Note: the PDK is modified. The flow below ran on ASAP7 with modified .lib files, in which the cells' delays, pin capacitances and power were randomly rescaled. The results are therefore not those of the original ASAP7. The other PDK files (.lef, .gds, wire RC) are unchanged.

--- config.mk ---
export PLATFORM = asap7
export DESIGN_NAME = clock_set_ctrl_flat
export DESIGN_NICKNAME = d
export VERILOG_FILES = /design/src/rtl/clock_pkg.sv /design/src/rtl/clock_set_ctrl_if.sv /design/src/rtl/field_wrap_inc.sv /design/src/rtl/clock_set_ctrl.sv /design/src/flat_wrapper.sv
export SDC_FILE = /design/constraint.sdc
export NUM_CORES = 1
export LEC_CHECK = 0
export ABC_AREA = 0
export BC_NLDM_LIB_FILES = /design/modified/asap7sc7p5t_AO_RVT_FF_nldm_211120.lib /design/modified/asap7sc7p5t_INVBUF_RVT_FF_nldm_220122.lib /design/modified/asap7sc7p5t_OA_RVT_FF_nldm_211120.lib /design/modified/asap7sc7p5t_SIMPLE_RVT_FF_nldm_211120.lib /design/modified/asap7sc7p5t_SEQ_RVT_FF_nldm_220123.lib
export BUFFER_PORTS_ARGS = -buffer_cell BUFx2_ASAP7_75t_R
export CAP_MARGIN = 10
export CORE_MARGIN = 1.2
export CORE_UTILIZATION = 35
export CORNER = BC
export DETAILED_ROUTE_END_ITERATION = 8
export HOLD_SLACK_MARGIN = 6.0
export PLACE_DENSITY = 0.53
export REMOVE_ABC_BUFFERS = 1
export SYNTH_ARGS = -nofsm -noshare
export SYNTH_HDL_FRONTEND = slang
export SYNTH_SLANG_ARGS = --single-unit
--- constraint.sdc ---
# times in ps, capacitances in fF
create_clock -name clk_1Hz -period 350 [get_ports clk_1Hz]
set_input_delay 52.5 -clock clk_1Hz [delete_from_list [all_inputs] [get_ports clk_1Hz]]
set_output_delay 52.5 -clock clk_1Hz [all_outputs]
set_load 2 [all_outputs]
--- src/rtl/clock_pkg.sv ---
// -----------------------------------------------------------------------------
// clock_pkg
// Shared definitions for the time-setting controller:
//   - field index constants FLD_YEAR..FLD_SECOND (also the sel_field encoding)
//   - per-field MIN/MAX range constants and lookup functions
//   - controller state encoding
//   - 48-bit packed time type laid out as {year,month,day,hour,minute,second}
// -----------------------------------------------------------------------------
package clock_pkg;

    localparam int NUM_FIELDS = 6;

    localparam logic [2:0] FLD_YEAR   = 3'd0;
    localparam logic [2:0] FLD_MONTH  = 3'd1;
    localparam logic [2:0] FLD_DAY    = 3'd2;
    localparam logic [2:0] FLD_HOUR   = 3'd3;
    localparam logic [2:0] FLD_MINUTE = 3'd4;
    localparam logic [2:0] FLD_SECOND = 3'd5;

    // Day range follows the counter's 30-day month model.
    localparam logic [7:0] YEAR_MIN   = 8'd0;
    localparam logic [7:0] YEAR_MAX   = 8'd99;
    localparam logic [7:0] MONTH_MIN  = 8'd1;
    localparam logic [7:0] MONTH_MAX  = 8'd12;
    localparam logic [7:0] DAY_MIN    = 8'd1;
    localparam logic [7:0] DAY_MAX    = 8'd30;
    localparam logic [7:0] HOUR_MIN   = 8'd0;
    localparam logic [7:0] HOUR_MAX   = 8'd23;
    localparam logic [7:0] MINUTE_MIN = 8'd0;
    localparam logic [7:0] MINUTE_MAX = 8'd59;
    localparam logic [7:0] SECOND_MIN = 8'd0;
    localparam logic [7:0] SECOND_MAX = 8'd59;

    typedef enum logic [1:0] {
        IDLE   = 2'd0,
        EDIT   = 2'd1,
        COMMIT = 2'd2
    } state_t;

    typedef struct packed {
        logic [7:0] year;
        logic [7:0] month;
        logic [7:0] day;
        logic [7:0] hour;
        logic [7:0] minute;
        logic [7:0] second;
    } time_t;

    function automatic logic [7:0] fld_min(input logic [2:0] fld);
        case (fld)
            FLD_YEAR:   return YEAR_MIN;
            FLD_MONTH:  return MONTH_MIN;
            FLD_DAY:    return DAY_MIN;
            FLD_HOUR:   return HOUR_MIN;
            FLD_MINUTE: return MINUTE_MIN;
            default:    return SECOND_MIN;
        endcase
    endfunction

    function automatic logic [7:0] fld_max(input logic [2:0] fld);
        case (fld)
            FLD_YEAR:   return YEAR_MAX;
            FLD_MONTH:  return MONTH_MAX;
            FLD_DAY:    return DAY_MAX;
            FLD_HOUR:   return HOUR_MAX;
            FLD_MINUTE: return MINUTE_MAX;
            default:    return SECOND_MAX;
        endcase
    endfunction

endpackage

--- src/rtl/clock_set_ctrl_if.sv ---
// -----------------------------------------------------------------------------
// clock_set_ctrl_if
// Load bus to the timekeeping counter plus the time-sync handshake.
//   load, load_*          : one-cycle parallel load strobe and values
//   sync_req, sync_time   : sync request level and {Y,M,D,h,m,s} payload
//   sync_ack, sync_err    : one-cycle acknowledge, error flag on rejection
// master = the controller, slave = counter / sync source side.
// -----------------------------------------------------------------------------
interface clock_set_ctrl_if;
    logic        load;
    logic [7:0]  load_year;
    logic [7:0]  load_month;
    logic [7:0]  load_day;
    logic [7:0]  load_hour;
    logic [7:0]  load_minute;
    logic [7:0]  load_second;
    logic        sync_req;
    logic [47:0] sync_time;
    logic        sync_ack;
    logic        sync_err;

    modport master (
        output load, load_year, load_month, load_day, load_hour, load_minute, load_second,
        output sync_ack, sync_err,
        input  sync_req, sync_time
    );

    modport slave (
        input  load, load_year, load_month, load_day, load_hour, load_minute, load_second,
        input  sync_ack, sync_err,
        output sync_req, sync_time
    );
endinterface

--- src/rtl/field_wrap_inc.sv ---
// -----------------------------------------------------------------------------
// field_wrap_inc
// Combinational per-field helper.
//   fld      in  3  field index (FLD_YEAR..FLD_SECOND)
//   val      in  8  current field value
//   nxt      out 8  val+1, wrapping max->min; out-of-range values go to min
//   in_range out 1  val lies within [min,max] of the field
// -----------------------------------------------------------------------------
module field_wrap_inc
    import clock_pkg::*;
(
    input  logic [2:0] fld,
    input  logic [7:0] val,
    output logic [7:0] nxt,
    output logic       in_range
);
    logic [7:0] lo;
    logic [7:0] hi;

    always_comb begin
        lo       = fld_min(fld);
        hi       = fld_max(fld);
        in_range = (val >= lo) && (val <= hi);
        nxt      = (val >= hi || val < lo) ? lo : val + 8'd1;
    end
endmodule

--- src/rtl/clock_set_ctrl.sv ---
// -----------------------------------------------------------------------------
// clock_set_ctrl
// Time-setting controller owning the counter's parallel load port. Arbitrates
// between the two-button edit sequence (snapshot -> step/increment fields in a
// shadow register -> one-cycle load on commit) and an external time-sync
// request, which is range-checked before it is loaded.
// Ports:
//   clk_1Hz, rst (async, active-low)
//   btn_mode, btn_inc   : debounced single-cycle button pulses
//   cur_*               : live counter values, snapshotted on edit entry
//   bus (master)        : load strobe/values and sync handshake
//   editing, sel_field  : edit status and field under edit
// Parameter EDIT_TIMEOUT: idle cycles before an edit is abandoned.
// Optional feature macro EDIT_TIMEOUT_EN: enables the edit idle timeout.
// -----------------------------------------------------------------------------
module clock_set_ctrl
    import clock_pkg::*;
#(
    parameter int EDIT_TIMEOUT = 30
) (
    input  logic             clk_1Hz,
    input  logic             rst,
    input  logic             btn_mode,
    input  logic             btn_inc,
    input  logic [7:0]       cur_year,
    input  logic [7:0]       cur_month,
    input  logic [7:0]       cur_day,
    input  logic [7:0]       cur_hour,
    input  logic [7:0]       cur_minute,
    input  logic [7:0]       cur_second,
    clock_set_ctrl_if.master bus,
    output logic             editing,
    output logic [2:0]       sel_field
);
    state_t     state_q, state_d;
    logic       load_q, load_d;
    logic       sync_ack_q, sync_ack_d;
    logic       sync_err_q, sync_err_d;
    logic       editing_q, editing_d;
    logic [2:0] sel_field_q, sel_field_d;
    logic [7:0] shadow_q [NUM_FIELDS];
    logic [7:0] shadow_d [NUM_FIELDS];
    logic [7:0] load_val_q [NUM_FIELDS];
    logic [7:0] load_val_d [NUM_FIELDS];

    logic [7:0] cur_arr  [NUM_FIELDS];
    logic [7:0] sync_arr [NUM_FIELDS];
    logic [7:0] snap_arr [NUM_FIELDS];
    logic [NUM_FIELDS-1:0] snap_ok;
    logic [NUM_FIELDS-1:0] sync_ok;
    logic [7:0] snap_nxt_unused [NUM_FIELDS];
    logic [7:0] sync_nxt_unused [NUM_FIELDS];
    logic [7:0] edit_val;
    logic [7:0] edit_nxt;
    logic       edit_rng_unused;
    time_t      sync_t;

`ifdef EDIT_TIMEOUT_EN
    localparam logic [15:0] TIMEOUT_LAST = 16'(EDIT_TIMEOUT - 1);
    logic [15:0] idle_cnt_q, idle_cnt_d;
`else
    localparam int unused_edit_timeout = EDIT_TIMEOUT;
`endif

    assign sync_t      = bus.sync_time;
    assign cur_arr[0]  = cur_year;
    assign cur_arr[1]  = cur_month;
    assign cur_arr[2]  = cur_day;
    assign cur_arr[3]  = cur_hour;
    assign cur_arr[4]  = cur_minute;
    assign cur_arr[5]  = cur_second;
    assign sync_arr[0] = sync_t.year;
    assign sync_arr[1] = sync_t.month;
    assign sync_arr[2] = sync_t.day;
    assign sync_arr[3] = sync_t.hour;
    assign sync_arr[4] = sync_t.minute;
    assign sync_arr[5] = sync_t.second;

    // One range checker per field for the snapshot clamp and the sync check.
    for (genvar i = 0; i < NUM_FIELDS; i++) begin : g_fld
        field_wrap_inc u_snap (
            .fld(3'(i)), .val(cur_arr[i]), .nxt(snap_nxt_unused[i]), .in_range(snap_ok[i])
        );
        field_wrap_inc u_sync (
            .fld(3'(i)), .val(sync_arr[i]), .nxt(sync_nxt_unused[i]), .in_range(sync_ok[i])
        );
        assign snap_arr[i] = snap_ok[i] ? cur_arr[i] : fld_min(3'(i));
    end

    always_comb begin
        edit_val = '0;
        for (int i = 0; i < NUM_FIELDS; i++) begin
            if (sel_field_q == 3'(i)) edit_val = shadow_q[i];
        end
    end

    field_wrap_inc u_edit (
        .fld(sel_field_q), .val(edit_val), .nxt(edit_nxt), .in_range(edit_rng_unused)
    );

    always_comb begin
        state_d     = state_q;
        load_d      = 1'b0;
        sync_ack_d  = 1'b0;
        sync_err_d  = 1'b0;
        editing_d   = editing_q;
        sel_field_d = sel_field_q;
        shadow_d    = shadow_q;
        load_val_d  = load_val_q;
`ifdef EDIT_TIMEOUT_EN
        idle_cnt_d  = idle_cnt_q;
`endif
        case (state_q)
            IDLE: begin
                // A request still high in the ack cycle is the one just served.
                if (bus.sync_req && !sync_ack_q) begin
                    sync_ack_d = 1'b1;
                    if (&sync_ok) begin
                        load_d     = 1'b1;
                        load_val_d = sync_arr;
                    end else begin
                        sync_err_d = 1'b1;
                    end
                end else if (btn_mode) begin
                    state_d     = EDIT;
                    editing_d   = 1'b1;
                    sel_field_d = FLD_YEAR;
                    shadow_d    = snap_arr;
`ifdef EDIT_TIMEOUT_EN
                    idle_cnt_d  = '0;
`endif
                end
            end
            EDIT: begin
                if (btn_mode) begin
                    if (sel_field_q == FLD_SECOND) begin
                        state_d     = COMMIT;
                        load_d      = 1'b1;
                        load_val_d  = shadow_q;
                        editing_d   = 1'b0;
                        sel_field_d = FLD_YEAR;
                    end else begin
                        sel_field_d = sel_field_q + 3'd1;
                    end
`ifdef EDIT_TIMEOUT_EN
                    idle_cnt_d = '0;
`endif
                end else if (btn_inc) begin
                    for (int i = 0; i < NUM_FIELDS; i++) begin
                        if (sel_field_q == 3'(i)) shadow_d[i] = edit_nxt;
                    end
`ifdef EDIT_TIMEOUT_EN
                    idle_cnt_d = '0;
`endif
                end
`ifdef EDIT_TIMEOUT_EN
                else if (idle_cnt_q >= TIMEOUT_LAST) begin
                    state_d     = IDLE;
                    editing_d   = 1'b0;
                    sel_field_d = FLD_YEAR;
                    for (int i = 0; i < NUM_FIELDS; i++) shadow_d[i] = '0;
                end else begin
                    idle_cnt_d = idle_cnt_q + 16'd1;
                end
`endif
            end
            COMMIT: begin
                state_d = IDLE;
            end
            default: begin
                state_d   = IDLE;
                editing_d = 1'b0;
            end
        endcase
    end

    always_ff @(posedge clk_1Hz or negedge rst) begin
        if (!rst) begin
            state_q     <= IDLE;
            load_q      <= 1'b0;
            sync_ack_q  <= 1'b0;
            sync_err_q  <= 1'b0;
            editing_q   <= 1'b0;
            sel_field_q <= '0;
            for (int i = 0; i < NUM_FIELDS; i++) begin
                shadow_q[i]   <= '0;
                load_val_q[i] <= '0;
            end
`ifdef EDIT_TIMEOUT_EN
            idle_cnt_q  <= '0;
`endif
        end else begin
            state_q     <= state_d;
            load_q      <= load_d;
            sync_ack_q  <= sync_ack_d;
            sync_err_q  <= sync_err_d;
            editing_q   <= editing_d;
            sel_field_q <= sel_field_d;
            shadow_q    <= shadow_d;
            load_val_q  <= load_val_d;
`ifdef EDIT_TIMEOUT_EN
            idle_cnt_q  <= idle_cnt_d;
`endif
        end
    end

    assign bus.load        = load_q;
    assign bus.sync_ack    = sync_ack_q;
    assign bus.sync_err    = sync_err_q;
    assign bus.load_year   = load_val_q[0];
    assign bus.load_month  = load_val_q[1];
    assign bus.load_day    = load_val_q[2];
    assign bus.load_hour   = load_val_q[3];
    assign bus.load_minute = load_val_q[4];
    assign bus.load_second = load_val_q[5];
    assign editing         = editing_q;
    assign sel_field       = sel_field_q;
endmodule

--- src/flat_wrapper.sv ---
// flat-port wrapper written by rule: the top's interface ports become plain ports
module clock_set_ctrl_flat import clock_pkg::*;
#(
    parameter int EDIT_TIMEOUT = 30
)
  (clk_1Hz, rst, btn_mode, btn_inc, cur_year, cur_month, cur_day, cur_hour, cur_minute, cur_second, editing, sel_field, bus_load, bus_load_year, bus_load_month, bus_load_day, bus_load_hour, bus_load_minute, bus_load_second, bus_sync_ack, bus_sync_err, bus_sync_req, bus_sync_time);
  clock_set_ctrl_if bus_i ();
  input  logic clk_1Hz;
  input  logic rst;
  input  logic btn_mode;
  input  logic btn_inc;
  input  logic [7:0] cur_year;
  input  logic [7:0] cur_month;
  input  logic [7:0] cur_day;
  input  logic [7:0] cur_hour;
  input  logic [7:0] cur_minute;
  input  logic [7:0] cur_second;
  output logic editing;
  output logic [2:0] sel_field;
  output wire logic [$bits(bus_i.load)-1:0] bus_load;
  output wire logic [$bits(bus_i.load_year)-1:0] bus_load_year;
  output wire logic [$bits(bus_i.load_month)-1:0] bus_load_month;
  output wire logic [$bits(bus_i.load_day)-1:0] bus_load_day;
  output wire logic [$bits(bus_i.load_hour)-1:0] bus_load_hour;
  output wire logic [$bits(bus_i.load_minute)-1:0] bus_load_minute;
  output wire logic [$bits(bus_i.load_second)-1:0] bus_load_second;
  output wire logic [$bits(bus_i.sync_ack)-1:0] bus_sync_ack;
  output wire logic [$bits(bus_i.sync_err)-1:0] bus_sync_err;
  input wire logic [$bits(bus_i.sync_req)-1:0] bus_sync_req;
  input wire logic [$bits(bus_i.sync_time)-1:0] bus_sync_time;
  assign bus_load = bus_i.load;
  assign bus_load_year = bus_i.load_year;
  assign bus_load_month = bus_i.load_month;
  assign bus_load_day = bus_i.load_day;
  assign bus_load_hour = bus_i.load_hour;
  assign bus_load_minute = bus_i.load_minute;
  assign bus_load_second = bus_i.load_second;
  assign bus_sync_ack = bus_i.sync_ack;
  assign bus_sync_err = bus_i.sync_err;
  assign bus_i.sync_req = bus_sync_req;
  assign bus_i.sync_time = bus_sync_time;
  clock_set_ctrl #(.EDIT_TIMEOUT(EDIT_TIMEOUT)) u_core (.clk_1Hz(clk_1Hz), .rst(rst), .btn_mode(btn_mode), .btn_inc(btn_inc), .cur_year(cur_year), .cur_month(cur_month), .cur_day(cur_day), .cur_hour(cur_hour), .cur_minute(cur_minute), .cur_second(cur_second), .bus(bus_i), .editing(editing), .sel_field(sel_field));
endmodule
--- asap7_excerpts/config.mk ---
# Some lines of asap7/config.mk
# The design's config.mk overrides what is set with ?=.
export DONT_USE_CELLS          = *x1p*_ASAP7* *xp*_ASAP7*
export DONT_USE_CELLS          += SDF* ICG*
export PLACE_DENSITY ?= 0.60
export MIN_ROUTING_LAYER       ?= M2
export MIN_CLK_ROUTING_LAYER   ?= M4
export MAX_ROUTING_LAYER       ?= M7
--- asap7_excerpts/tech.lef ---
# Some lines of asap7/lef/asap7_tech_1x_201209.lef
LAYER M2
  TYPE ROUTING ;
  DIRECTION HORIZONTAL ;
  WIDTH 0.018 ;
  PITCH 0.045 0.036 ;
END M2
LAYER M3
  TYPE ROUTING ;
  DIRECTION VERTICAL ;
  PITCH 0.036 ;
  WIDTH 0.018 ;
END M3
LAYER M4
  TYPE ROUTING ;
  DIRECTION HORIZONTAL ;
  PITCH 0.048 ;
  WIDTH 0.024 ;
END M4
LAYER M5
  TYPE ROUTING ;
  DIRECTION VERTICAL ;
  PITCH 0.048 ;
  WIDTH 0.024 ;
END M5
LAYER M6
  TYPE ROUTING ;
  DIRECTION HORIZONTAL ;
  PITCH 0.064 ;
  WIDTH 0.032 ;
END M6
LAYER M7
  TYPE ROUTING ;
  DIRECTION VERTICAL ;
  PITCH 0.064 ;
  WIDTH 0.032 ;
  TYPE ROUTING ;
  DIRECTION VERTICAL ;
END M7
# Some lines of asap7/lef/asap7sc7p5t_28_R_1x_220121a.lef
SITE asap7sc7p5t
  CLASS CORE ;
  SIZE 0.054 BY 0.270 ;
END asap7sc7p5t
--- asap7_excerpts/setRC.tcl ---
# Some lines of asap7/setRC.tcl
# Resistance in kohm and capacitance in fF, per um of wire. Final timing uses extracted values instead.
set_layer_rc -layer M2 -resistance 4.62311E-02 -capacitance 1.84542E-01
set_layer_rc -layer M3 -resistance 3.63251E-02 -capacitance 1.53955E-01
set_layer_rc -layer M4 -resistance 2.03083E-02 -capacitance 1.89434E-01
set_layer_rc -layer M5 -resistance 1.93005E-02 -capacitance 1.71593E-01
set_layer_rc -layer M6 -resistance 1.18619E-02 -capacitance 1.76146E-01
set_layer_rc -layer M7 -resistance 1.25311E-02 -capacitance 1.47030E-01
set_wire_rc -signal -resistance 3.23151E-02 -capacitance 1.73323E-01
set_wire_rc -clock -resistance 5.13971E-02 -capacitance 1.44549E-01
--- asap7_excerpts/modified/cells.lib ---
/* Modified .lib (not the original ASAP7 values) */
/* An excerpt, not the whole library; the values are the modified ones that the flow read. It holds,
   for a selection of cell families, the type with the most instances after synthesis of the first
   run. Some cells of the worst setup path after synthesis of the first run are included. Delay
   tables are given for some arcs of that path, cut to the rows and columns near its slews and
   loads. The other tables are samples, cut to their first index points. All files have the units
   and conditions of the first. Everything else is left out. */
/* /design/modified/asap7sc7p5t_AO_RVT_FF_nldm_211120.lib (modified) */
library (asap7sc7p5t_AO_RVT_FF_nldm_211120) {
  delay_model : table_lookup;
  capacitive_load_unit (1,ff);
  leakage_power_unit : "1pW";
  time_unit : "1ps";
  voltage_unit : "1V";
  nom_voltage : 0.77;
  lu_table_template (delay_template_7x7_x1) {
    variable_1 : input_net_transition;
    variable_2 : total_output_net_capacitance;
  }
  power_lut_template (power_template_7x7_x1) {
    variable_1 : input_transition_time;
    variable_2 : total_output_net_capacitance;
  }
  cell (AO21x1_ASAP7_75t_R) {
    area : 0.08748;
    leakage_power () {
      value : 77.0942;
    }
    pin (Y) {
      direction : output;
      function : "(A1 * A2) + (B)";
      internal_power () {
        related_pin : "B";
        when : "(!A1 * !A2)";
        rise_power (power_template_7x7_x1) {
          index_1 ("5, 10, 20");
          index_2 ("0.72, 1.44, 2.88");
          values ( \
            "0.0759834, 0.079558, 0.082658", \
            "0.072335, 0.0752764, 0.078485", \
            "0.0701988, 0.0728651, 0.0762537" \
          );
        }
      }
    }
    pin (A1) {
      direction : input;
      capacitance : 0.471206;
      rise_capacitance : 0.471206;
      fall_capacitance : 0.464814;
    }
    pin (A2) {
      direction : input;
      capacitance : 0.481971;
      rise_capacitance : 0.481971;
      fall_capacitance : 0.481841;
    }
    pin (B) {
      direction : input;
      capacitance : 0.482192;
      rise_capacitance : 0.476382;
      fall_capacitance : 0.482192;
    }
  }
  cell (AOI211x1_ASAP7_75t_R) {
    area : 0.17496;
    pin (Y) {
      direction : output;
      function : "(!A1 * !B * !C) + (!A2 * !B * !C)";
      timing () {
        related_pin : "A1";
        timing_sense : negative_unate;
        timing_type : combinational;
        cell_fall (delay_template_7x7_x1) {
          index_1 ("10, 20");
          index_2 ("1.44, 2.88, 5.76, 11.52");
          values ( \
            "21.6545, 30.1015, 46.6437, 79.6331", \
            "24.4447, 32.8614, 49.5262, 82.5749" \
          );
        }
      }
    }
    pin (A1) {
      direction : input;
      capacitance : 0.695985;
      rise_capacitance : 0.689396;
      fall_capacitance : 0.695985;
    }
    pin (A2) {
      direction : input;
      capacitance : 0.75772;
      rise_capacitance : 0.745702;
      fall_capacitance : 0.75772;
    }
    pin (B) {
      direction : input;
      capacitance : 0.741055;
      rise_capacitance : 0.728659;
      fall_capacitance : 0.741055;
    }
    pin (C) {
      direction : input;
      capacitance : 0.805357;
      rise_capacitance : 0.805357;
      fall_capacitance : 0.804103;
    }
  }
}
/* /design/modified/asap7sc7p5t_INVBUF_RVT_FF_nldm_220122.lib (modified) */
library (asap7sc7p5t_INVBUF_RVT_FF_nldm_211120) {
  lu_table_template (delay_template_7x7_x1) {
    variable_1 : input_net_transition;
    variable_2 : total_output_net_capacitance;
  }
  cell (BUFx2_ASAP7_75t_R) {
    area : 0.0729;
    leakage_power () {
      value : 111.333;
    }
    pin (Y) {
      direction : output;
      function : "A";
      timing () {
        related_pin : "A";
        timing_sense : positive_unate;
        timing_type : combinational;
        cell_fall (delay_template_7x7_x1) {
          index_1 ("40, 80");
          index_2 ("2.88, 5.76, 11.52, 23.04");
          values ( \
            "22.4843, 25.9714, 32.191, 44.1913", \
            "28.5404, 32.1236, 38.5154, 50.4837" \
          );
        }
      }
    }
    pin (A) {
      direction : input;
      capacitance : 0.54819;
      rise_capacitance : 0.54819;
      fall_capacitance : 0.547871;
    }
  }
  cell (INVx1_ASAP7_75t_R) {
    area : 0.04374;
    leakage_power () {
      value : 35.2255;
    }
    pin (Y) {
      direction : output;
      function : "!A";
      timing () {
        related_pin : "A";
        timing_sense : negative_unate;
        timing_type : combinational;
        cell_rise (delay_template_7x7_x1) {
          index_1 ("5, 10");
          index_2 ("0.72, 1.44, 2.88");
          values ( \
            "6.12619, 8.45559, 13.0169", \
            "7.86955, 10.4392, 14.98" \
          );
        }
      }
    }
    pin (A) {
      direction : input;
      capacitance : 0.567484;
      rise_capacitance : 0.567453;
      fall_capacitance : 0.567484;
    }
  }
}
/* /design/modified/asap7sc7p5t_OA_RVT_FF_nldm_211120.lib (modified) */
library (asap7sc7p5t_OA_RVT_FF_nldm_211120) {
  lu_table_template (delay_template_7x7_x1) {
    variable_1 : input_net_transition;
    variable_2 : total_output_net_capacitance;
  }
  cell (OA211x2_ASAP7_75t_R) {
    area : 0.11664;
    leakage_power () {
      value : 177.989;
    }
    pin (Y) {
      direction : output;
      function : "(A1 * B * C) + (A2 * B * C)";
      timing () {
        related_pin : "A1";
        timing_sense : positive_unate;
        timing_type : combinational;
        cell_rise (delay_template_7x7_x1) {
          index_1 ("5, 10, 20");
          index_2 ("1.44, 2.88, 5.76");
          values ( \
            "15.6808, 18.0172, 21.8762", \
            "16.8307, 19.0897, 22.9671", \
            "19.0448, 21.3586, 25.2215" \
          );
        }
      }
    }
    pin (A1) {
      direction : input;
      capacitance : 0.422109;
      rise_capacitance : 0.418578;
      fall_capacitance : 0.422109;
    }
    pin (A2) {
      direction : input;
      capacitance : 0.444927;
      rise_capacitance : 0.444652;
      fall_capacitance : 0.444927;
    }
    pin (B) {
      direction : input;
      capacitance : 0.340873;
      rise_capacitance : 0.340873;
      fall_capacitance : 0.335627;
    }
    pin (C) {
      direction : input;
      capacitance : 0.348864;
      rise_capacitance : 0.348864;
      fall_capacitance : 0.342531;
    }
  }
}
/* /design/modified/asap7sc7p5t_SIMPLE_RVT_FF_nldm_211120.lib (modified) */
library (asap7sc7p5t_SIMPLE_RVT_FF_nldm_250407) {
  lu_table_template (delay_template_7x7) {
    variable_1 : input_net_transition;
    variable_2 : total_output_net_capacitance;
  }
  power_lut_template (power_template_7x7) {
    variable_1 : input_transition_time;
    variable_2 : total_output_net_capacitance;
  }
  cell (AND3x1_ASAP7_75t_R) {
    area : 0.08748;
    cell_leakage_power : 64.4823;
    leakage_power () {
      value : 64.4823;
    }
    pin (Y) {
      direction : output;
      function : "(A * B * C)";
    }
    pin (A) {
      direction : input;
      capacitance : 0.542257;
      rise_capacitance : 0.54151;
      fall_capacitance : 0.542257;
    }
    pin (B) {
      direction : input;
      capacitance : 0.508331;
      rise_capacitance : 0.508331;
      fall_capacitance : 0.499059;
    }
    pin (C) {
      direction : input;
      capacitance : 0.535696;
      rise_capacitance : 0.535696;
      fall_capacitance : 0.525787;
    }
  }
  cell (AND4x1_ASAP7_75t_R) {
    area : 0.10206;
    pin (Y) {
      direction : output;
      function : "(A * B * C * D)";
      timing () {
        related_pin : "A";
        timing_sense : positive_unate;
        timing_type : combinational;
        cell_fall (delay_template_7x7) {
          index_1 ("5, 10, 20");
          index_2 ("0.72, 1.44, 2.88");
          values ( \
            "13.387, 15.8569, 20.3594", \
            "15.4997, 17.9716, 22.4861", \
            "18.7044, 21.2703, 25.8526" \
          );
        }
      }
    }
    pin (A) {
      direction : input;
      capacitance : 0.5458;
      rise_capacitance : 0.544802;
      fall_capacitance : 0.5458;
    }
    pin (B) {
      direction : input;
      capacitance : 0.509503;
      rise_capacitance : 0.509503;
      fall_capacitance : 0.500752;
    }
    pin (C) {
      direction : input;
      capacitance : 0.508052;
      rise_capacitance : 0.508052;
      fall_capacitance : 0.498525;
    }
    pin (D) {
      direction : input;
      capacitance : 0.522946;
      rise_capacitance : 0.522946;
      fall_capacitance : 0.512814;
    }
  }
  cell (MAJx2_ASAP7_75t_R) {
    area : 0.13122;
    cell_leakage_power : 223.727;
    leakage_power () {
      value : 223.727;
    }
    pin (Y) {
      direction : output;
      function : "(A * B) + (A * C) + (B * C)";
      timing () {
        related_pin : "A";
        timing_sense : positive_unate;
        timing_type : combinational;
        cell_rise (delay_template_7x7) {
          index_1 ("5, 10, 20");
          index_2 ("1.44, 2.88");
          values ( \
            "13.899, 16.0494", \
            "15.107, 17.254", \
            "17.4966, 19.6372" \
          );
        }
      }
    }
    pin (A) {
      direction : input;
      capacitance : 0.501668;
      rise_capacitance : 0.501668;
      fall_capacitance : 0.501435;
    }
    pin (B) {
      direction : input;
      capacitance : 0.950532;
      rise_capacitance : 0.942134;
      fall_capacitance : 0.950532;
    }
    pin (C) {
      direction : input;
      capacitance : 0.818566;
      rise_capacitance : 0.816628;
      fall_capacitance : 0.818566;
    }
  }
  cell (NAND2x1_ASAP7_75t_R) {
    area : 0.08748;
    cell_leakage_power : 70.8321;
    leakage_power () {
      value : 70.8321;
    }
    pin (Y) {
      direction : output;
      function : "(!A) + (!B)";
    }
    pin (A) {
      direction : input;
      capacitance : 0.863184;
      rise_capacitance : 0.863184;
      fall_capacitance : 0.836248;
    }
    pin (B) {
      direction : input;
      capacitance : 0.86444;
      rise_capacitance : 0.863152;
      fall_capacitance : 0.86444;
    }
  }
  cell (NAND3x1_ASAP7_75t_R) {
    area : 0.16038;
    pin (Y) {
      direction : output;
      function : "(!A) + (!B) + (!C)";
      timing () {
        related_pin : "C";
        timing_sense : negative_unate;
        timing_type : combinational;
        cell_rise (delay_template_7x7) {
          index_1 ("5, 10, 20");
          index_2 ("0.72, 1.44, 2.88");
          values ( \
            "11.3182, 13.4474, 17.5791", \
            "13.0022, 15.1408, 19.2963", \
            "16.5177, 18.7016, 22.8677" \
          );
        }
      }
    }
    pin (A) {
      direction : input;
      capacitance : 1.13654;
      rise_capacitance : 1.13302;
      fall_capacitance : 1.13654;
    }
    pin (B) {
      direction : input;
      capacitance : 1.10557;
      rise_capacitance : 1.10557;
      fall_capacitance : 1.06966;
    }
    pin (C) {
      direction : input;
      capacitance : 1.06673;
      rise_capacitance : 1.06673;
      fall_capacitance : 1.02697;
    }
  }
  cell (NOR2x1_ASAP7_75t_R) {
    area : 0.08748;
    cell_leakage_power : 77.0665;
    leakage_power () {
      value : 77.0665;
    }
    pin (Y) {
      direction : output;
      function : "(!A * !B)";
      timing () {
        related_pin : "A";
        timing_sense : negative_unate;
        timing_type : combinational;
        cell_rise (delay_template_7x7) {
          index_1 ("5, 10");
          index_2 ("0.72, 1.44");
          values ( \
            "8.51189, 10.8817", \
            "10.0408, 12.4863" \
          );
        }
      }
      internal_power () {
        related_pin : "B";
        rise_power (power_template_7x7) {
          index_1 ("5, 10");
          index_2 ("0.72, 1.44");
          values ( \
            "0.536155, 0.548545", \
            "0.522379, 0.532654" \
          );
        }
      }
    }
    pin (A) {
      direction : input;
      capacitance : 0.729925;
      rise_capacitance : 0.705343;
      fall_capacitance : 0.729925;
    }
    pin (B) {
      direction : input;
      capacitance : 0.739807;
      rise_capacitance : 0.739807;
      fall_capacitance : 0.738494;
    }
  }
  cell (OR3x1_ASAP7_75t_R) {
    area : 0.08748;
    cell_leakage_power : 66.9822;
    leakage_power () {
      value : 66.9822;
    }
    pin (Y) {
      direction : output;
      function : "(A) + (B) + (C)";
    }
    pin (A) {
      direction : input;
      capacitance : 0.549104;
      rise_capacitance : 0.549104;
      fall_capacitance : 0.548072;
    }
    pin (B) {
      direction : input;
      capacitance : 0.515077;
      rise_capacitance : 0.505226;
      fall_capacitance : 0.515077;
    }
    pin (C) {
      direction : input;
      capacitance : 0.542865;
      rise_capacitance : 0.531857;
      fall_capacitance : 0.542865;
    }
  }
  cell (OR4x1_ASAP7_75t_R) {
    area : 0.10206;
    pin (Y) {
      direction : output;
      function : "(A) + (B) + (C) + (D)";
      timing () {
        related_pin : "A";
        timing_sense : positive_unate;
        timing_type : combinational;
        cell_fall (delay_template_7x7) {
          index_1 ("20, 40, 80");
          index_2 ("0.72, 1.44, 2.88");
          values ( \
            "31.0536, 34.5487, 40.2752", \
            "37.0041, 40.6223, 46.4519", \
            "45.9398, 49.5293, 55.3408" \
          );
        }
      }
    }
    pin (A) {
      direction : input;
      capacitance : 0.551821;
      rise_capacitance : 0.551821;
      fall_capacitance : 0.550519;
    }
    pin (B) {
      direction : input;
      capacitance : 0.515462;
      rise_capacitance : 0.505801;
      fall_capacitance : 0.515462;
    }
    pin (C) {
      direction : input;
      capacitance : 0.514361;
      rise_capacitance : 0.503719;
      fall_capacitance : 0.514361;
    }
    pin (D) {
      direction : input;
      capacitance : 0.529572;
      rise_capacitance : 0.518003;
      fall_capacitance : 0.529572;
    }
  }
  cell (TIEHIx1_ASAP7_75t_R) {
    area : 0.04374;
    cell_leakage_power : 0.78701;
    leakage_power () {
      value : 0.78701;
    }
    pin (H) {
      direction : output;
      function : "1";
    }
  }
  cell (XNOR2x2_ASAP7_75t_R) {
    area : 0.16038;
    cell_leakage_power : 237.722;
    leakage_power () {
      value : 237.722;
    }
    pin (Y) {
      direction : output;
      function : "(A * B) + (!A * !B)";
      timing () {
        related_pin : "A";
        timing_sense : non_unate;
        timing_type : combinational;
        cell_rise (delay_template_7x7) {
          index_1 ("5, 10");
          index_2 ("1.44, 2.88, 5.76");
          values ( \
            "19.0765, 21.1625, 24.9076", \
            "20.1394, 22.2304, 25.9718" \
          );
        }
      }
    }
    pin (A) {
      direction : input;
      capacitance : 0.757568;
      rise_capacitance : 0.753081;
      fall_capacitance : 0.757568;
    }
    pin (B) {
      direction : input;
      capacitance : 0.710038;
      rise_capacitance : 0.710038;
      fall_capacitance : 0.642752;
    }
  }
}
/* /design/modified/asap7sc7p5t_SEQ_RVT_FF_nldm_220123.lib (modified) */
library (asap7sc7p5t_SEQ_RVT_FF_nldm_220123) {
  lu_table_template (delay_template_7x7) {
    variable_1 : input_net_transition;
    variable_2 : total_output_net_capacitance;
  }
  power_lut_template (passive_power_template_7x1) {
    variable_1 : input_transition_time;
  }
  cell (DFFASRHQNx1_ASAP7_75t_R) {
    area : 0.37908;
    leakage_power () {
      value : 320.327;
    }
    pin (QN) {
      direction : output;
      function : "IQN";
      timing () {
        related_pin : "CLK";
        timing_sense : non_unate;
        timing_type : rising_edge;
        cell_fall (delay_template_7x7) {
          index_1 ("5, 10");
          index_2 ("2.88, 5.76");
          values ( \
            "57.9782, 69.9235", \
            "59.8852, 71.8269" \
          );
        }
      }
    }
    pin (CLK) {
      direction : input;
      capacitance : 0.402522;
      rise_capacitance : 0.402522;
      fall_capacitance : 0.402366;
      internal_power () {
        when : "(!D * !RESETN * !SETN * !QN)";
        rise_power (passive_power_template_7x1) {
          index_1 ("5, 10, 20");
          values ( \
            "0.19401, 0.191203, 0.188484" \
          );
        }
      }
    }
    pin (D) {
      direction : input;
      capacitance : 0.498743;
      rise_capacitance : 0.498743;
      fall_capacitance : 0.496409;
    }
    pin (RESETN) {
      direction : input;
      capacitance : 0.642327;
      rise_capacitance : 0.642327;
      fall_capacitance : 0.640242;
    }
    pin (SETN) {
      direction : input;
      capacitance : 0.931568;
      rise_capacitance : 0.929688;
      fall_capacitance : 0.931568;
    }
    ff (IQN,IQNN) {
      clear : "!SETN";
      clocked_on : "CLK";
      next_state : "!D";
      preset : "!RESETN";
    }
  }
}
# results with the modified .lib
* Cells and area after synthesis of the first run, for the excerpt's cell types
** Instances and area
- AO21x1 :: count 110, total area 9.623 sq um
- DFFASRHQNx1 :: count 99, total area 37.529 sq um
- NOR2x1 :: count 87, total area 7.611 sq um
- INVx1 :: count 83, total area 3.630 sq um
- BUFx2 :: count 38, total area 2.770 sq um
- NAND2x1 :: count 27, total area 2.362 sq um
- AND3x1 :: count 26, total area 2.274 sq um
- OR3x1 :: count 23, total area 2.012 sq um
- OR4x1 :: count 13, total area 1.327 sq um
- OA211x2 :: count 9, total area 1.050 sq um
- AND4x1 :: count 8, total area 0.816 sq um
- XNOR2x2 :: count 6, total area 0.962 sq um
- AOI211x1 :: count 4, total area 0.700 sq um
- NAND3x1 :: count 2, total area 0.321 sq um
- MAJx2 :: count 1, total area 0.131 sq um
- TIEHIx1 :: count 1, total area 0.044 sq um
- types not in the excerpt (22) :: count 143, total area 17.598 sq um
- total :: count 680, total area 90.760 sq um

* Worst setup path after synthesis of the first run, arc by arc
Ideal clock, no wire load.
** Launch
- Kind :: flip-flop to flip-flop
- Launch clock arrival :: 0.0 ps
** Arc by arc
- DFFASRHQNx1 :: arc CLK -> QN, edge in and out rise -> fall, slew at the input 0.0 ps, load capacitance 4.78 fF, arc delay 63.9 ps
- BUFx2 :: arc A -> Y, edge in and out fall -> fall, slew at the input 44.4 ps, load capacitance 5.95 fF, arc delay 26.9 ps
- AND4x1 :: arc A -> Y, edge in and out fall -> fall, slew at the input 16.7 ps, load capacitance 0.41 fF, arc delay 16.5 ps
- AO221x1 :: arc C -> Y, edge in and out fall -> fall, slew at the input 6.4 ps, load capacitance 1.28 fF, arc delay 33.3 ps
- OR2x2 :: arc B -> Y, edge in and out fall -> fall, slew at the input 16.6 ps, load capacitance 3.46 fF, arc delay 28.0 ps
- NAND3x1 :: arc C -> Y, edge in and out fall -> rise, slew at the input 15.9 ps, load capacitance 0.69 fF, arc delay 15.0 ps
- AOI211x1 :: arc A1 -> Y, edge in and out rise -> fall, slew at the input 16.3 ps, load capacitance 4.68 fF, arc delay 42.2 ps
- OR4x1 :: arc A -> Y, edge in and out fall -> fall, slew at the input 73.4 ps, load capacitance 1.26 fF, arc delay 47.2 ps
- BUFx6f :: arc A -> Y, edge in and out fall -> fall, slew at the input 17.0 ps, load capacitance 5.47 fF, arc delay 15.1 ps
- AOI22x1 :: arc B1 -> Y, edge in and out fall -> rise, slew at the input 7.4 ps, load capacitance 0.50 fF, arc delay 13.4 ps
** End of the path
- Data arrival time :: 301.5 ps
- Data required time :: 329.6 ps
- Slack :: 28.1 ps

# results with the modified .lib
==> impl_results.md, run 1 <==
- DPL Wire Length: 1.89 mm
- DRT antenna net count: 0
- Share of layout cells above drive strength 1: 29.2%
- Most common cell after layout, fill and taps aside: BUFx2
- Sequential-to-total area share from yosys stat: 41.3%
- Post-synth ARST share: 100%
- GR Util All Layers: 8.33%
- Kind of end point of the critical path: register
- Unrepaired setup endpoints after global routing: no
- Skew final: 3.01 ps
- Core box area: 255 um^2
- Worst vdd ir: 5.90 mV
- Dominant synthesized flop cell: DFFASRHQNx1
- WP data arrival: 376 ps
- Number of max-cap violations: 0
- Final setup violation count: 0
- 1st-pass router iterations: 4
- Worst EP required: 384 ps
- Via-to-Cell Ratio: 6.83
- Hold Crit Class: primary input to async pin
- CTS Buf Count: 9
- Area grow syn2layout: 22.6%
- CTS tree: built
- CP max stage cell: DFFASRHQNx1
- Row Count: 59
- Port Buf Inserts: 155
- Crit path time final: 342 ps
- YS warnings: 1
- Cell mode on critical path: OR5x1
- Chip height: 18.5 um
- Routed length per instance: 2.28 um
- Fin Hold WS: 16.5 ps
- Root buf cell: BUFx4
- First-pass GRT wire length: 3.61 mm
- Cell count after synthesis: 680
- Critical Path Start Type: register
- Final worst-path cycle share: 97.7%
- Die Area: 342 um^2
- Final Hold Fails: 0
- Slew HR: 74.4%
- Largest net degree at the start of global routing: 48
- Initial DRC Count: 155
- Library cells used by synthesis: 38
- Starting Density: 35.5%
- CP max FO: 19
- Leakage dissipation: 70.1 nW
- Status: complete, no violations
- Via count: 7159
- Vias in the first global route: 6553
- Post-Syn Area: 90.8 um^2
- Commonest non-fill, non-tap cells in the layout: 156 x BUFx2, 109 x AO21x1, 99 x DFFASRHQNx1, 99 x TIEHIx1, 87 x NOR2x1
- Max Fclk: 2920 MHz
- Slowest stage delay, CP: 60 ps
- DRC: 0
- Nets: 1026
- Slew @ Worst Pin: 81.9 ps
- CTS clock-pin slew for the worst setup and hold paths: 18 ps
- H-tree levels: 3
- Synth Area per Inst: 0.133 um^2
- Antenna diodes: 0
- Total power after layout: 2.38 mW
- I/O Pins: 156
- Die width: 18.5 um
- Crit Path Category: register to register
- Clock tree buffer depth: 2
- Seq cells post-synth: 99
- Worst-Skew Late Latency: 43 ps
- PwrDens: 21400 nW/um^2
- Max-slew violation count: 0
- Grt total ovfl: 0
- Routability cong.: 0.588
- Wirelength, routed: 2.39 mm
- Cells along the critical path: BUFx6f, AND2x4, OA211x2, AO221x1, OR5x1, OR5x1, NAND3x1, OR3x2, AOI22x1
- CTS Sinks: 99
==> registers in the layout (all words and copies together) (netlist names), 2 cells and up <==
signal and cells:
u_core.bus.load_day 8, u_core.bus.load_hour 8, u_core.bus.load_minute 8, u_core.bus.load_month 8, u_core.bus.load_second 8, u_core.bus.load_year 8, u_core.sel_field 3, u_core.shadow_q 42
u_core.state_q 2
==> worst max-delay path: cells and delay by family, from the launching register on <==
family	cells	cell delay, ps
and+or+nand+nor	5	172
AOI/OAI and AO/OA	3	77
DFF	1	60
buffers and inverters	1	20
==> synthesized netlist by cell type, types with 7 or more instances <==
cell type	n	area share (%)
AOI22x1	30	4.8
AND4x1	8	0.90
NOR2x1	87	8.4
INVx1	83	4.0
OR5x1	7	0.90
OR3x1	23	2.2
AOI21x1	32	4.1
OA211x2	9	1.2
AND3x1	26	2.5
DFFASRHQNx1	99	41
BUFx2	38	3.1
OR2x2	7	0.67
OR4x1	13	1.5
AND2x2	25	2.4
AO21x1	110	11
NAND2x1	27	2.6
==> worst paths after layout <==
check | from | to | slack (ps) | depth (start not counted)
max | u_core.sel_field[2] | u_core.shadow_q[34] | 8 | 9
min | rst | u_core.bus.load_second[7] | 16 | 2
max reg2reg | u_core.sel_field[2] | u_core.shadow_q[34] | 8 | 9
min reg2reg | u_core.shadow_q[27] | u_core.shadow_q[27] | 48 | 1
max in group asynchronous | rst | u_core.shadow_q[25] | 257 | 3
min in group clk_1Hz | cur_minute[1] | u_core.shadow_q[9] | 25 | 3
==> kinds of logic (layout without fill, tap and decap cells) <==
kind of cell / count (synthesis) / in the layout / share of synthesized area (%)
buffers and inverters: 130 / 282 / 8.27
adder cells (fa/ha/maj): 1 / 1 / 0.145
flip-flops: 99 / 99 / 41.3
AND/OR/NAND/NOR: 233 / 233 / 23.6
XOR/XNOR: 6 / 6 / 1.06
AO/OA/AOI/OAI: 210 / 210 / 25.5
other: 1 / 99 / 0.0482
==> timing repair <==
| item | 4_1_cts | 5_1_grt |
|---|---|---|
| hold buffers | 0 | 1 |
| setup buffers | 0 | 4 |
| setup endpoints to repair | 17 | 21 |
| pin swaps | 0 | 3 |
| resized for setup | 3 | 1 |
| endpoints found under the hold margin | 0 | 2 |
==> per-stage QoR <==
stage	setup slack (ps)	instance area (um^2)	util (%)	std cells	TNS [ps]
6_report	8.01	111	43.6	1048	0
2_1_floorplan	-181	91.2	-	731	-10784
4_1_cts	5.62	111	43.4	1043	0
3_3_place_gp	4.72	109	42.5	1027	0
5_1_grt	1.86	111	43.6	1048	0
3_5_place_dp	-2.94	109	42.5	1027	-11.5
==> power breakdown <==
part	switching, mW	total, mW	internal (mW)
Clock	0.130	0.308	0.178
Combinational	0.810	1.50	0.693
Sequential	0.156	0.567	0.411
Total	1.10	2.38	1.28
==> layer usage <==
layer	vias up	wire [um]	GRT usage, %
M1	2711	-	-
M2	3939	981	20.2
M3	399	1120	15.8
M4	110	172	1.88
M5	0	118	3.03
M6	0	0	0
M7	-	0	0
==> final cells by class <==
cell class | count | area [um^2]
Tie cell | 99 | 4.33
Timing Repair Buffer | 183 | 14.3
Clock inverter | 1 | 0.102
Sequential cell | 99 | 37.5
Inverter | 83 | 3.65
Fill cell | 1420 | 144
Multi-Input combinational cell | 450 | 45.8
Tap cell | 118 | 3.44
Clock buffer | 15 | 2.20
Power figures use the tool's default switching activity.
==> run 2: changes to the inputs <==
==> constraint.sdc (replaced) <==
# times in ps, capacitances in fF
create_clock -name clk_1Hz -period 350 [get_ports clk_1Hz]
set_input_delay 87.5 -clock clk_1Hz [delete_from_list [all_inputs] [get_ports clk_1Hz]]
set_output_delay 87.5 -clock clk_1Hz [all_outputs]
set_load 2 [all_outputs]
# results with the modified .lib
==> run 2 against run 1 <==
  * Global-route usage up 0.12 points
  * Die area stayed put
  * Clock skew up 0.15 ps
  * Clock power fell by 17%
  * Cell area shrank 0.45%
  * Fmax is 0.34% lower
  * Sequential share of layout area is 0.15 points higher
  * Utilization is 0.19 points lower
  * Wire length is 0.75% higher
  * Power increased by 0.71%
  * Critical path type unchanged
  * Largest cell class unchanged
  * Highest routed layer unchanged
==> impl_results.md, run 2 (same netlist as run 1, synthesis figures left out) <==
- Reg2reg setup slack: 7 ps
- CTS clock-pin slew for the worst setup and hold paths: 17 ps
- CTS Sinks: 99
- Skew final: 3.16 ps
- Root buf cell: BUFx4
- Core Util, Final: 43.4%
- Max Fclk: 2910 MHz
- Row Count: 59
- Largest Register: u_core.shadow_q
- Final setup violation count: 0
- Largest net degree at the start of global routing: 51
- Wirelength, routed: 2.41 mm
- Nets: 1030
- Starting Density: 35.5%
- Final worst-path cycle share: 98.0%
- R2r worst-path depth: 10
- Core box area: 255 um^2
- Commonest non-fill, non-tap cells in the layout: 156 x BUFx2, 109 x AO21x1, 99 x DFFASRHQNx1, 99 x TIEHIx1, 87 x NOR2x1
- Leakage dissipation: 69.4 nW
- Final Hold Fails: 0
- Vias in the first global route: 6668
- DRC: 0
- Worst vdd ir: 5.53 mV
- Setup crit start: u_core.sel_field[0]
- Via-to-Cell Ratio: 6.86
- Setup bufs post-CTS: 0
- Hold Startpoint: u_core.shadow_q[33]
- Slew @ Worst Pin: 124 ps
- GR Util All Layers: 8.44%
- Hold path cells: 1
- Worst-Skew Late Latency: 43 ps
- Max reg flops: 42
- Area grow syn2layout: 22.1%
- Share of layout cells above drive strength 1: 29.0%
- Die width: 18.5 um
- Routed length per instance: 2.29 um
- Post-Place Cell Area: 109 um^2
- Reg-to-Reg End: u_core.shadow_q[18]
- Crit Path Category: register to register
- CP max FO: 29
- PwrDens: 21600 nW/um^2
- H-tree levels: 3
- Die Area: 342 um^2
- Slew HR: 61.3%
- WP data arrival: 376 ps
- Layer with the highest usage: M2
- DPL Wire Length: 1.90 mm
- First-pass GRT wire length: 3.63 mm
- Hold Path Sink: u_core.shadow_q[33]
- 1st-pass router iterations: 3
- Max-slew violation count: 0
- Worst EP required: 383 ps
- Global-route M3 utilization: 16.2%
- Number of max-cap violations: 0
- Critical Path Start Type: register
- Wl on M2: 974 um
- M4 Use GR: 2.18%
- Chip height: 18.5 um
- Unrepaired setup endpoints after global routing: no
- Via count: 7214
- Post-route cell area: 111 um^2
- Antenna diodes: 0
- Kind of end point of the critical path: register
- Hold-fix buffers, CTS: 0
- Wire length on M4: 187 um
- Port Buf Inserts: 155
- Clock tree buffer depth: 2
- Status: complete, no violations
- Crit path time final: 343 ps
- Routability cong.: 0.567
- DRT antenna net count: 0
- CTS Buf Count: 9
- Initial DRC Count: 110
- CTS tree: built
- Worst r2r src: u_core.sel_field[0]
- Post-CTS sizing: 0
- Grt total ovfl: 0
- M3 routed WL: 1.12 mm
- Hold Crit Class: register to register
- Most common cell after layout, fill and taps aside: BUFx2
- I/O Pins: 156
- GR M2 Demand/Resource: 20.0%
==> run 2: stage by stage <==
stage	setup WS, ps	hold WS [ps]	power, mW	instances	setup TNS, ps
after global placement	12.3	47.4	2.15	1036	0
after floorplan	-181	46.0	1.65	731	-10784
after CTS	13.4	47.6	2.41	1051	0
after global routing	2.05	49.6	2.51	1051	0
after detailed placement	6.77	47.4	2.15	1036	0
final	6.83	47.4	2.40	1051	0
==> run 2: cell type report <==
class,instances,area [um^2]
tap,118,3.44
clock buffer,13,1.63
fill,1460,145
clock inverter,2,0.160
inverter,83,3.63
tie,99,4.33
multi-input combinational,450,45.8
timing repair buffer,187,14.3
sequential,99,37.5
==> run 2: routing by layer <==
metal,share of wire [%],up-vias
M7,0,-
M6,0,0
M5,5.2,0
M4,7.8,114
M3,47,421
M2,40,3961
M1,-,2718
==> run 2: worst max-delay path: stages (launching register included) <==
cell	delay [ps]
DFFASRHQNx1	54
BUFx6f	19
NOR2x1	15
AO21x1	31
AO221x1	39
OR5x1	42
OR5x1	47
NAND3x1	27
OR3x1	24
BUFx3	15
AOI22x1	13
==> run 2: how the worst max path moves through the flow <==
stage | cells past startpoint | end | slack, ps
2_1_floorplan | 6 | u_core.bus.load_day[0] | -181
3_3_place_gp | 10 | u_core.bus.load_second[3] | 12
3_5_place_dp | 10 | u_core.bus.load_second[4] | 7
4_1_cts | 10 | u_core.shadow_q[18] | 13
5_1_grt | 10 | u_core.shadow_q[18] | 2
6_report | 10 | u_core.shadow_q[18] | 7
==> run 2: report_power, final <==
part,internal [mW],switching (mW)
registers,0.411,0.152
logic,0.749,0.827
clock network,0.129,0.128
total,1.29,1.11
